File: src/rtl/logic_op_scheduler.sv
// Round-robin scheduler sharing one bitwise logic unit (AND/OR/XOR/NAND) between N_REQ requesters.
// Define LOGIC_SCHED_FIXED_PRIO_EN to replace round-robin arbitration with fixed lowest-index priority.
module logic_op_scheduler #(
   parameter  int N_REQ = 4,
   parameter  int DW    = 32,
   localparam int ID_W  = $clog2(N_REQ)
) (
   input  logic                  clk,
   input  logic                  rst,
   input  logic [N_REQ-1:0]      req_valid,
   input  logic [2*N_REQ-1:0]    req_op,
   input  logic [DW*N_REQ-1:0]   req_a,
   input  logic [DW*N_REQ-1:0]   req_b,
   output logic [N_REQ-1:0]      req_ack,
   output logic                  rsp_valid,
   output logic [DW-1:0]         rsp_data,
   output logic [ID_W-1:0]       rsp_id,
   input  logic                  rsp_ready,
   output logic                  busy
);

   typedef enum logic [1:0] {
      S_IDLE,
      S_EXEC,
      S_RESP
   } state_t;

   typedef enum logic [1:0] {
      OP_AND  = 2'b00,
      OP_OR   = 2'b01,
      OP_XOR  = 2'b10,
      OP_NAND = 2'b11
   } op_t;

   state_t            state_q, state_d;
   logic [ID_W-1:0]   win_q, win_d;
   logic [1:0]        op_q, op_d;
   logic [DW-1:0]     a_q, a_d, b_q, b_d;
   logic [N_REQ-1:0]  ack_q, ack_d;
   logic              rsp_valid_q, rsp_valid_d;
   logic [DW-1:0]     rsp_data_q, rsp_data_d;
   logic [ID_W-1:0]   rsp_id_q, rsp_id_d;
   logic              busy_q, busy_d;

   logic [ID_W-1:0]   base_ptr;
   logic [ID_W:0]     cand;
   logic              grant_found;
   logic [ID_W-1:0]   grant_idx;
   logic [1:0]        grant_op;
   logic [DW-1:0]     grant_a, grant_b;
   logic [N_REQ-1:0]  grant_oh;

   function automatic logic [DW-1:0] logic_fn(input logic [1:0] op,
                                              input logic [DW-1:0] a,
                                              input logic [DW-1:0] b);
      case (op_t'(op))
         OP_AND:  logic_fn = a & b;
         OP_OR:   logic_fn = a | b;
         OP_XOR:  logic_fn = a ^ b;
         default: logic_fn = ~(a & b);
      endcase
   endfunction

`ifdef LOGIC_SCHED_FIXED_PRIO_EN
   assign base_ptr = '0;
`else
   logic [ID_W-1:0] ptr_q, ptr_d;

   always_comb begin
      ptr_d = ptr_q;
      if (state_q == S_RESP && rsp_ready) begin
         ptr_d = (win_q == ID_W'(N_REQ - 1)) ? '0 : win_q + ID_W'(1);
      end
   end

   always_ff @(posedge clk or posedge rst) begin
      if (rst) begin
         ptr_q <= '0;
      end else begin
         ptr_q <= ptr_d;
      end
   end

   assign base_ptr = ptr_q;
`endif

   // Scan upward from base_ptr, wrapping at N_REQ-1; the first valid index wins.
   always_comb begin
      grant_found = 1'b0;
      grant_idx   = '0;
      cand        = '0;
      for (int i = 0; i < N_REQ; i++) begin
         cand = {1'b0, base_ptr} + (ID_W+1)'(i);
         if (cand >= (ID_W+1)'(N_REQ)) begin
            cand = cand - (ID_W+1)'(N_REQ);
         end
         if (!grant_found && req_valid[cand[ID_W-1:0]]) begin
            grant_found = 1'b1;
            grant_idx   = cand[ID_W-1:0];
         end
      end
   end

   always_comb begin
      grant_op = '0;
      grant_a  = '0;
      grant_b  = '0;
      grant_oh = '0;
      for (int i = 0; i < N_REQ; i++) begin
         if (grant_idx == ID_W'(i)) begin
            grant_op    = req_op[2*i +: 2];
            grant_a     = req_a[i*DW +: DW];
            grant_b     = req_b[i*DW +: DW];
            grant_oh[i] = 1'b1;
         end
      end
   end

   always_comb begin
      // NOTE: every _d starts from its hold value (ack from zero) so no path through the case can infer a latch.
      state_d     = state_q;
      win_d       = win_q;
      op_d        = op_q;
      a_d         = a_q;
      b_d         = b_q;
      ack_d       = '0;
      rsp_valid_d = rsp_valid_q;
      rsp_data_d  = rsp_data_q;
      rsp_id_d    = rsp_id_q;
      case (state_q)
         S_IDLE: begin
            if (grant_found) begin
               win_d   = grant_idx;
               op_d    = grant_op;
               a_d     = grant_a;
               b_d     = grant_b;
               ack_d   = grant_oh;
               state_d = S_EXEC;
            end
         end
         S_EXEC: begin
            rsp_data_d  = logic_fn(op_q, a_q, b_q);
            rsp_id_d    = win_q;
            rsp_valid_d = 1'b1;
            state_d     = S_RESP;
         end
         S_RESP: begin
            if (rsp_ready) begin
               rsp_valid_d = 1'b0;
               state_d     = S_IDLE;
            end
         end
         default: state_d = S_IDLE;
      endcase
      busy_d = (state_d != S_IDLE);
   end

   always_ff @(posedge clk or posedge rst) begin
      if (rst) begin
         state_q     <= S_IDLE;
         win_q       <= '0;
         op_q        <= '0;
         a_q         <= '0;
         b_q         <= '0;
         ack_q       <= '0;
         rsp_valid_q <= 1'b0;
         rsp_data_q  <= '0;
         rsp_id_q    <= '0;
         busy_q      <= 1'b0;
      end else begin
         // NOTE: non-blocking assignments make every register here sample the pre-edge values of the others.
         state_q     <= state_d;
         win_q       <= win_d;
         op_q        <= op_d;
         a_q         <= a_d;
         b_q         <= b_d;
         ack_q       <= ack_d;
         rsp_valid_q <= rsp_valid_d;
         rsp_data_q  <= rsp_data_d;
         rsp_id_q    <= rsp_id_d;
         busy_q      <= busy_d;
      end
   end

   assign req_ack   = ack_q;
   assign rsp_valid = rsp_valid_q;
   assign rsp_data  = rsp_data_q;
   assign rsp_id    = rsp_id_q;
   assign busy      = busy_q;

endmodule

File: config.mk
export PLATFORM = ihp-sg13g2
export DESIGN_NAME = logic_op_scheduler
export DESIGN_NICKNAME = d
export VERILOG_FILES = /design/src/rtl/logic_op_scheduler.sv
export SDC_FILE = /design/constraint.sdc
export NUM_CORES = 1
export LEC_CHECK = 0
export BUFFER_PORTS_ARGS = -buffer_cell sg13g2_buf_2
export CAP_MARGIN = 30
export CORE_MARGIN = 24
export CORE_UTILIZATION = 30
export CTS_CLUSTER_SIZE = 5
export DETAILED_ROUTE_END_ITERATION = 7
export REMOVE_ABC_BUFFERS = 1
export SLEW_MARGIN = 30
export SYNTH_ARGS = -nofsm -noshare
export SYNTH_HDL_FRONTEND = slang
export SYNTH_SLANG_ARGS = --single-unit
File: constraint.sdc
create_clock -name clk -period 5.3 [get_ports clk]
set_input_delay 0.53 -clock clk [delete_from_list [all_inputs] [get_ports clk]]
set_output_delay 0.53 -clock clk [all_outputs]
set_load 0.02 [all_outputs]
==> impl_metrics.tcl, run 1 <==
set metrics [dict create \
    status "complete, but fails checks" \
    violations "max-fanout violations" \
    ys_types 30 \
    crit_path_frequent_cell "buf_1" \
    clockBufferDepth 2 \
    slowest_stage "a221oi_1" \
    r2r_cells 9 \
    drc_errors 0 \
    fin_nets 1657 \
    cts-resized-gates 0 \
    whs_path_depth 2 \
    grt_pass1_vias 8637 \
    hold_end "rsp_data[31]$_DFFE_PP0P_" \
    cts-root-buf "buf_8" \
    slew_violations 0 \
    setup_viol_count_final 0 \
    cp.arrival_ps 2540 \
    viasPerCell 6.055 \
    max_stage_delay_ps 400 \
    peakVddDrop_uv 4441 \
    final_util_pct 37.78 \
    setup_tns_ps 0 \
    ant_nets 0 \
    drt_iter0_markers 507 \
    rsz0062_at_grt "no" \
    final_common_cell "buf_2" \
    syn_avg_cell_area_um2 14.36 \
    startpoint_type "input port" \
    post_drt_wl_per_cell_um 32.94 \
    synth_cells 1021 \
    hp-class "flip-flop to flip-flop" \
    cp_max_fo 8 \
    critPathKind "input port to flip-flop" \
    tap_cells 0 \
    grt_pass1_wl_mm 65.82 \
    final_cell_mix "buf_2 (310), a21oi_1 (219), nor2_1 (193)" \
    fmax_ghz 0.4243 \
    grt_usage_pct 8.090 \
    yosysSeqAreaShare_pct 37.43 \
    drv_fanout 1 \
    fin_skew_ps 8.756 \
    wl_mm 45.59 \
    cts_tree "built" \
    end_kind "flip-flop" \
    grt_start_max_net_pins 17 \
    synth.cell_area_um2 14660 \
    post-cts-setup-buffer-count 0 \
    gp_congestion 0.6023 \
    period_needed_ps 2357 \
    cap_violations 0 \
    wl_metal4_mm 1.013 \
    io_buffer_count 310 \
    insertion_delay_ps 310 \
    start_util_pct 30.81 \
    hold_violations 0 \
    wl_metal3_mm 20.33 \
    ctsHoldBuffers 0 \
    numCtsBuffers 17 \
    r2r-end "a_q[2]$_DFFE_PP0P_" \
    holdCritStartpoint "rsp_data[31]$_DFFE_PP0P_" \
    cts.sinks 112 \
    reg2reg_slack_ps 2980 \
    reg2reg_from "base_ptr[1]$_DFFE_PP0P_" \
    htree_levels 4 \
    drive_gt1_share_pct 24.64 \
    relSlewSlack_pct 80.34 \
    antenna_cells 0 \
    path_cells "buf_2 > buf_1 > a21o_1 > a221oi_1 > buf_1 > buf_1 > buf_1 > mux2_1 > a21o_1" \
    dpl.hpwl_mm 37.99 \
    path_clk_slew_ps 30 \
    wirelength_metal2_mm 24.25 \
    die_h_um 269.0 \
    num_io_pins 311 \
    dr.pass1.iters 5 \
    p_leak_uw 1.944 \
    required_ps 5480 \
    coreArea_um2 47570 \
    tightest_slew_ps 493.0 \
    synthToLayoutAreaGrowth_pct 22.61 \
    grt_overflow 0 \
    die_w_um 269.0 \
    vias 8380 \
    num_rows 57 \
    p_per_area_nw_per_um2 262.0 \
    yosys_warnings 1 \
    ys_ff_latch 112 \
    die_area_um2 72390 \
    antenna_found_initial 0 \
    fin_crit_sh_pct 44.47 \
]
[cells by family after synthesis]
logic type / share of synthesized area, %
flops: 37.43
mux: 8.627
compound gates: 24.89
buf+inv: 8.132
simple gates: 20.82
xor+xnor: 0.09902
[how the worst max path moves through the flow]
stage	start	to	slack, ps
finish	req_valid[2]	a_q[2]$_DFFE_PP0P_	2940
global route	base_ptr[1]$_DFFE_PP0P_	a_q[2]$_DFFE_PP0P_	2760
CTS	req_valid[2]	op_q[1]$_DFFE_PP0P_	2920
detailed placement	req_valid[2]	op_q[1]$_DFFE_PP0P_	2590
global placement	req_valid[2]	b_q[23]$_DFFE_PP0P_	2680
floorplan	req_valid[0]	b_q[26]$_DFFE_PP0P_	660
[Yosys cell counts]
cell      number  area (µm²)
a21o_1        99        1257
a21oi_1      219        1987
a21oi_2        2       29.03
a221oi_1       4       58.06
and2_1         2       18.14
and4_1         1       14.52
buf_1         36       261.3
buf_16         5       226.8
buf_2         26       235.9
buf_4          8       116.1
buf_8         13       306.6
dfrbpq_1     112        5487
inv_1          5       27.22
inv_2          1       7.258
inv_4          1       10.89
mux2_1        62        1125
mux2_2         7       139.7
nand2_1       60       435.5
nand2b_1      54       489.9
nand3_1        3       27.22
nand3b_1       1       12.70
nor2_1       193        1401
nor2b_1        4       36.29
nor2b_2        1       12.70
nor3_1        61       553.4
nor4_1         1       10.89
o21ai_1       35       317.5
or2_1          2       18.14
or2_2          2       21.77
xor2_1         1       14.52
[area by class of cell]
type	count	area, µm²
fill	3095	29600
clock buffer	17	749.3
inverter	7	45.36
multi-input combinational	814	7980
sequential	112	5487
timing repair buffer	434	3712
[where the power goes]
| part | switching (µW) | total (µW) | internal, µW |
|---|---|---|---|
| logic | 1160 | 2070 | 901 |
| clock network | 256 | 710 | 452 |
| registers | 214 | 1930 | 1720 |
[routing by layer]
| metal | vias to the layer above | GRT usage (%) | part of all wire [%] |
|---|---|---|---|
| Metal5 | - | 0 | 0 |
| Metal4 | 0 | 0 | 2.2 |
| Metal3 | 153 | 12.97 | 45 |
| Metal2 | 3893 | 20.11 | 53 |
| Metal1 | 4334 | - | - |
[critical path: cells and delay by family]
kind                   cells  cell delay (ps)
AOI/OAI and AO/OA          3              650
muxes                      1              230
buffers and inverters      5             1150
[stage by stage]
step	setup WS, ps	total power (µW)	cells	cell area, µm²	hold WS [ps]
finish	2943	4709	1384	17970	298.0
global route	2757	5028	1384	17970	314.3
CTS	2921	4729	1384	17970	296.0
detailed placement	2587	4004	1367	17220	287.2
global placement	2678	3958	1367	17220	272.0
floorplan	658.6	3446	933	13510	279.9
[registers in the layout, summed over array words and instances (netlist names)]
register / cells
rsp_data: 32
b_q: 32
win_q: 2
req_ack: 4
busy: 1
rsp_id: 2
base_ptr: 2
a_q: 32
op_q: 2
rsp_valid: 1
state_q: 2
No activity file was read; power rests on OpenSTA's default activity.
==> run 2: changes to the inputs <==
==> constraint.sdc (replaced) <==
create_clock -name clk -period 2 [get_ports clk]
set_input_delay 0.2 -clock clk [delete_from_list [all_inputs] [get_ports clk]]
set_output_delay 0.2 -clock clk [all_outputs]
set_load 0.02 [all_outputs]
==> impl_metrics.tcl, run 2 (same netlist as run 1, synthesis figures left out) <==
set metrics [dict create \
    grt_overflow 0 \
    gp_congestion 0.5968 \
    max_stage_delay_ps 240 \
    dr.pass1.iters 5 \
    cts.sinks 112 \
    start_util_pct 30.81 \
    final_util_pct 38.12 \
    crit_buf_inv 4 \
    hp-class "input port to flip-flop" \
    fin_skew_ps 3.574 \
    die_w_um 269.0 \
    ctsHoldBuffers 0 \
    path_cells "buf_1 > nor2b_2 > a21o_1 > a221oi_1 > buf_8 > buf_1 > buf_1 > mux2_2 > a21o_1" \
    die_h_um 269.0 \
    setup_tns_ps 0 \
    final_common_cell "buf_2" \
    wl_metal4_mm 1.021 \
    fin_crit_sh_pct 84.71 \
    drv_fanout 1 \
    status "complete, but fails checks" \
    tap_cells 0 \
    io_buffer_count 310 \
    fillers 3127 \
    whs_path_depth 2 \
    cap_violations 0 \
    wirelength_metal2_mm 24.34 \
    slew_violations 0 \
    viasPerCell 5.980 \
    tightest_slew_ps 459.4 \
    end_kind "flip-flop" \
    cts_tree "built" \
    post_drt_wl_per_cell_um 32.32 \
    coreArea_um2 47570 \
    synthToLayoutAreaGrowth_pct 23.73 \
    p_leak_uw 1.927 \
    p_per_area_nw_per_um2 690.3 \
    grt_usage_pct 8.151 \
    fmax_ghz 0.5903 \
    final_cell_mix "buf_2 (327), a21oi_1 (219), nor2_1 (193)" \
    relSlewSlack_pct 81.68 \
    clockBufferDepth 2 \
    insertion_delay_ps 300 \
    num_rows 57 \
    violations "max-fanout violations" \
    setup_viol_count_final 0 \
    grt_pass1_wl_mm 66.37 \
    grt_pass1_vias 8698 \
    startpoint_type "flip-flop" \
    htree_levels 4 \
    cp_max_fo 8 \
    path_clk_slew_ps 30 \
    cts-root-buf "buf_8" \
    hold_violations 0 \
    antenna_cells 0 \
    grt_start_max_net_pins 17 \
    drive_gt1_share_pct 25.73 \
    ant_nets 0 \
    slowest_stage "a221oi_1" \
    cts-resized-gates 0 \
    crit_family "buffers and inverters" \
    fin_nets 1672 \
    drt_iter0_markers 529 \
    drc_errors 0 \
    multiInputGateArea_um2 7980 \
    cp_num_cells 9 \
    num_io_pins 311 \
    rsz0062_at_grt "no" \
    numCtsBuffers 17 \
    r2r_cells 9 \
    dpl.hpwl_mm 37.96 \
    crit_path_frequent_cell "buf_1" \
    die_area_um2 72390 \
    peakVddDrop_uv 6219 \
    cp.arrival_ps 1880 \
    antenna_found_initial 0 \
    post-cts-setup-buffer-count 0 \
    required_ps 2180 \
    period_needed_ps 1694 \
    critPathKind "flip-flop to flip-flop" \
    wl_mm 45.22 \
    wl_metal3_mm 19.86 \
    seqCellArea_um2 5487 \
    vias 8366 \
]
[run 2: cell count changes in the layout (fill, tap and decap cells not counted), sizes merged]
cell | before | now
buf | 451 | 466
[run 2: final cells by class]
class                           instances  share of cell area, %
Clock buffer                           17                  4.132
Inverter                                7                 0.2501
Multi-Input combinational cell        814                  44.00
Sequential cell                       112                  30.25
Timing Repair Buffer                  449                  21.37
[run 2: path summary, 6_finish.rpt]
path	from	end	slack (ps)
setup / recovery	base_ptr[1]$_DFFE_PP0P_	b_q[23]$_DFFE_PP0P_	310
hold / removal	rsp_ready	state_q[1]$_DFF_PP0_	80
setup reg to reg	base_ptr[1]$_DFFE_PP0P_	b_q[23]$_DFFE_PP0P_	310
hold reg to reg	rsp_data[31]$_DFFE_PP0P_	rsp_data[31]$_DFFE_PP0P_	290
max in group asynchronous	rst	a_q[23]$_DFFE_PP0P_	1130
min in group asynchronous	rst	b_q[4]$_DFFE_PP0P_	340
[run 2: metrics by stage]
stage | hold WS, ps | instance area [µm²] | cells | setup slack, ps | power [µW]
finish | 79.20 | 18140 | 1399 | 305.9 | 12520
global route | 77.81 | 18140 | 1399 | 219.6 | 13460
CTS | 52.22 | 18140 | 1399 | 292.9 | 12620
detailed placement | 281.7 | 17390 | 1382 | 312.3 | 10720
global placement | 278.4 | 17390 | 1382 | 373.5 | 10590
floorplan | 279.9 | 13510 | 933 | -2414 | 9132
[run 2: worst register-to-register path, stage delays in order, from the launching register on]
cell and delay (ps):
dfrbpq_1 190, buf_1 160, nor2b_2 60, a21o_1 110
a221oi_1 240, buf_8 160, buf_1 90, buf_1 230
mux2_2 230, a21o_1 100
[run 2: power by group]
part / internal (µW) / switching [µW]
logic: 2460 / 3090
clock network: 1200 / 663
registers: 4560 / 551
[run 2: per-layer routing]
layer   part of all wire, %  up-vias  track usage, %
Metal4                  2.3        0         0.04147
Metal1                    -     4369               -
Metal3                   44      178           12.98
Metal2                   54     3819           20.33
Metal5                    0        -               0
==> run 3: changes to the inputs <==
==> constraint.sdc (replaced) <==
create_clock -name clk -period 1.6 [get_ports clk]
set_input_delay 0.16 -clock clk [delete_from_list [all_inputs] [get_ports clk]]
set_output_delay 0.16 -clock clk [all_outputs]
set_load 0.02 [all_outputs]
==> impl_metrics.tcl, run 3 (same netlist as run 1, synthesis figures left out) <==
set metrics [dict create \
    metal2_usage_pct 20.18 \
    peakVddDrop_uv 9142 \
    design_area_um2 18470 \
    hold_slack_ps 39.30 \
    fillers 3137 \
    grt_pass1_wl_mm 67.58 \
    antenna_cells 0 \
    grt_start_max_net_pins 17 \
    seqPwrFrac_pct 40.1 \
    fmax_ghz 0.6696 \
    grt.busiest_layer "Metal2" \
    drv_fanout 1 \
    grt_pass1_vias 8878 \
    slew_violations 0 \
    status "complete, but fails checks" \
    ctsHoldBuffers 0 \
    grt_usage_pct 8.302 \
    p_clk_share_pct 14.5 \
    io_buffer_count 310 \
    die_w_um 269.0 \
    seqCellArea_um2 5487 \
    path_clk_slew_ps 30 \
    tightest_slew_ps 399.2 \
    viasPerCell 6.059 \
    insertion_delay_ps 300 \
    hold_end "state_q[1]$_DFF_PP0_" \
    r2r-end "a_q[9]$_DFFE_PP0P_" \
    p_per_area_nw_per_um2 866.3 \
    multiInputGateArea_um2 7983 \
    critPathKind "flip-flop to flip-flop" \
    cts.sinks 112 \
    coreArea_um2 47570 \
    reg2reg_from "base_ptr[1]$_DFFE_PP0P_" \
    dpl_cell_area_um2 17690 \
    dpl.hpwl_mm 38.98 \
    grt_overflow 0 \
    ant_nets 0 \
    antenna_found_initial 0 \
    switching_power_uw 5497 \
    hp-class "input port to flip-flop" \
    r2r_cells 9 \
    synthToLayoutAreaGrowth_pct 25.97 \
    drive_gt1_share_pct 26.95 \
    die_h_um 269.0 \
    htree_levels 4 \
    start_util_pct 30.81 \
    num_rows 57 \
    end_kind "flip-flop" \
    startpoint_type "flip-flop" \
    final_common_cell "buf_2" \
    relSlewSlack_pct 84.08 \
    violations "max-fanout violations" \
    use_metal3_pct 13.44 \
    fin_skew_ps 3.227 \
    drt_iter0_markers 476 \
    clockBufferDepth 2 \
    final_cell_mix "buf_2 (341), a21oi_1 (219), nor2_1 (193)" \
    drc_errors 0 \
    vias 8634 \
    cp_max_fo 8 \
    swShare_pct 34.36 \
    post_drt_wl_per_cell_um 32.66 \
    wl_mm 46.54 \
    num_io_pins 311 \
    setup_viol_count_final 0 \
    cts_tree "built" \
    reg2reg_slack_ps 110 \
    tap_cells 0 \
    required_ps 1780 \
    share_comb_of_total_power_pct 45.4 \
    hold_violations 0 \
    holdCritStartpoint "rsp_ready" \
    cp.arrival_ps 1680 \
    fin_nets 1698 \
    p_leak_uw 1.909 \
    dr.pass1.iters 5 \
    gr-usage-metal4_pct 0.2785 \
    cts-root-buf "buf_8" \
    die_area_um2 72390 \
    p_int_uw 10500 \
    gp_congestion 0.5959 \
    whs_path_depth 2 \
    numCtsBuffers 17 \
    cap_violations 0 \
    fin_crit_sh_pct 93.33 \
    period_needed_ps 1493 \
]
run 3: repair_timing:
item	in CTS	in global routing
setup buffers	0	1
resized for setup	0	8
endpoints found under the setup margin	0	51
run 3: how the worst max path moves through the flow:
stage | cells after the start | startpoint | endpoint
floorplan | 4 | base_ptr[1]$_DFFE_PP0P_ | b_q[26]$_DFFE_PP0P_
global placement | 9 | req_valid[2] | op_q[1]$_DFFE_PP0P_
detailed placement | 9 | req_valid[2] | op_q[1]$_DFFE_PP0P_
CTS | 8 | base_ptr[1]$_DFFE_PP0P_ | op_q[1]$_DFFE_PP0P_
global route | 9 | base_ptr[1]$_DFFE_PP0P_ | b_q[9]$_DFFE_PP0P_
finish | 9 | base_ptr[1]$_DFFE_PP0P_ | a_q[9]$_DFFE_PP0P_
run 3: metrics by stage:
| step | std cells | util [%] | worst slack (ps) | power [µW] | setup TNS [ps] |
|---|---|---|---|---|---|
| after CTS | 1424 | 38.75 | 29.11 | 16060 | 0 |
| after global routing | 1425 | 38.81 | -10.08 | 17130 | -14.27 |
| after detailed placement | 1407 | 37.18 | 26.29 | 13670 | 0 |
| final | 1425 | 38.81 | 106.7 | 16000 | 0 |
| after global placement | 1407 | 37.18 | 13.25 | 13500 | 0 |
| after floorplan | 933 | - | -2814 | 11420 | -269390 |
run 3: worst max-delay path, cell delays in order (launching register included):
cell and delay (ps):
dfrbpq_1 230, buf_1 120, a21o_1 110, a221oi_1 180, buf_2 140, buf_2 140
buf_1 180, a21oi_1 110, a21oi_1 90, a21o_1 80
run 3: power groups by stage:
stage	registers, µW	clock network (µW)	logic, µW
final	6410	2320	7270
after global routing	6540	2470	8120
after CTS	6410	2360	7290
after detailed placement	6440	0	7240
after global placement	6400	0	7100
after floorplan	6640	0	4780
run 3: metal layers:
metal / wire, µm / share of wire, %
Metal2: 24240 / 52
Metal3: 20660 / 44
Metal4: 1603 / 3.4
Metal5: 29 / 0.062
run 3: final cells by class:
type                            count  share of cell area [%]
Sequential cell                   112                   29.71
Inverter                            7                  0.2457
Clock buffer                       17                   4.058
Multi-Input combinational cell    814                   43.23
Timing Repair Buffer              475                   22.75
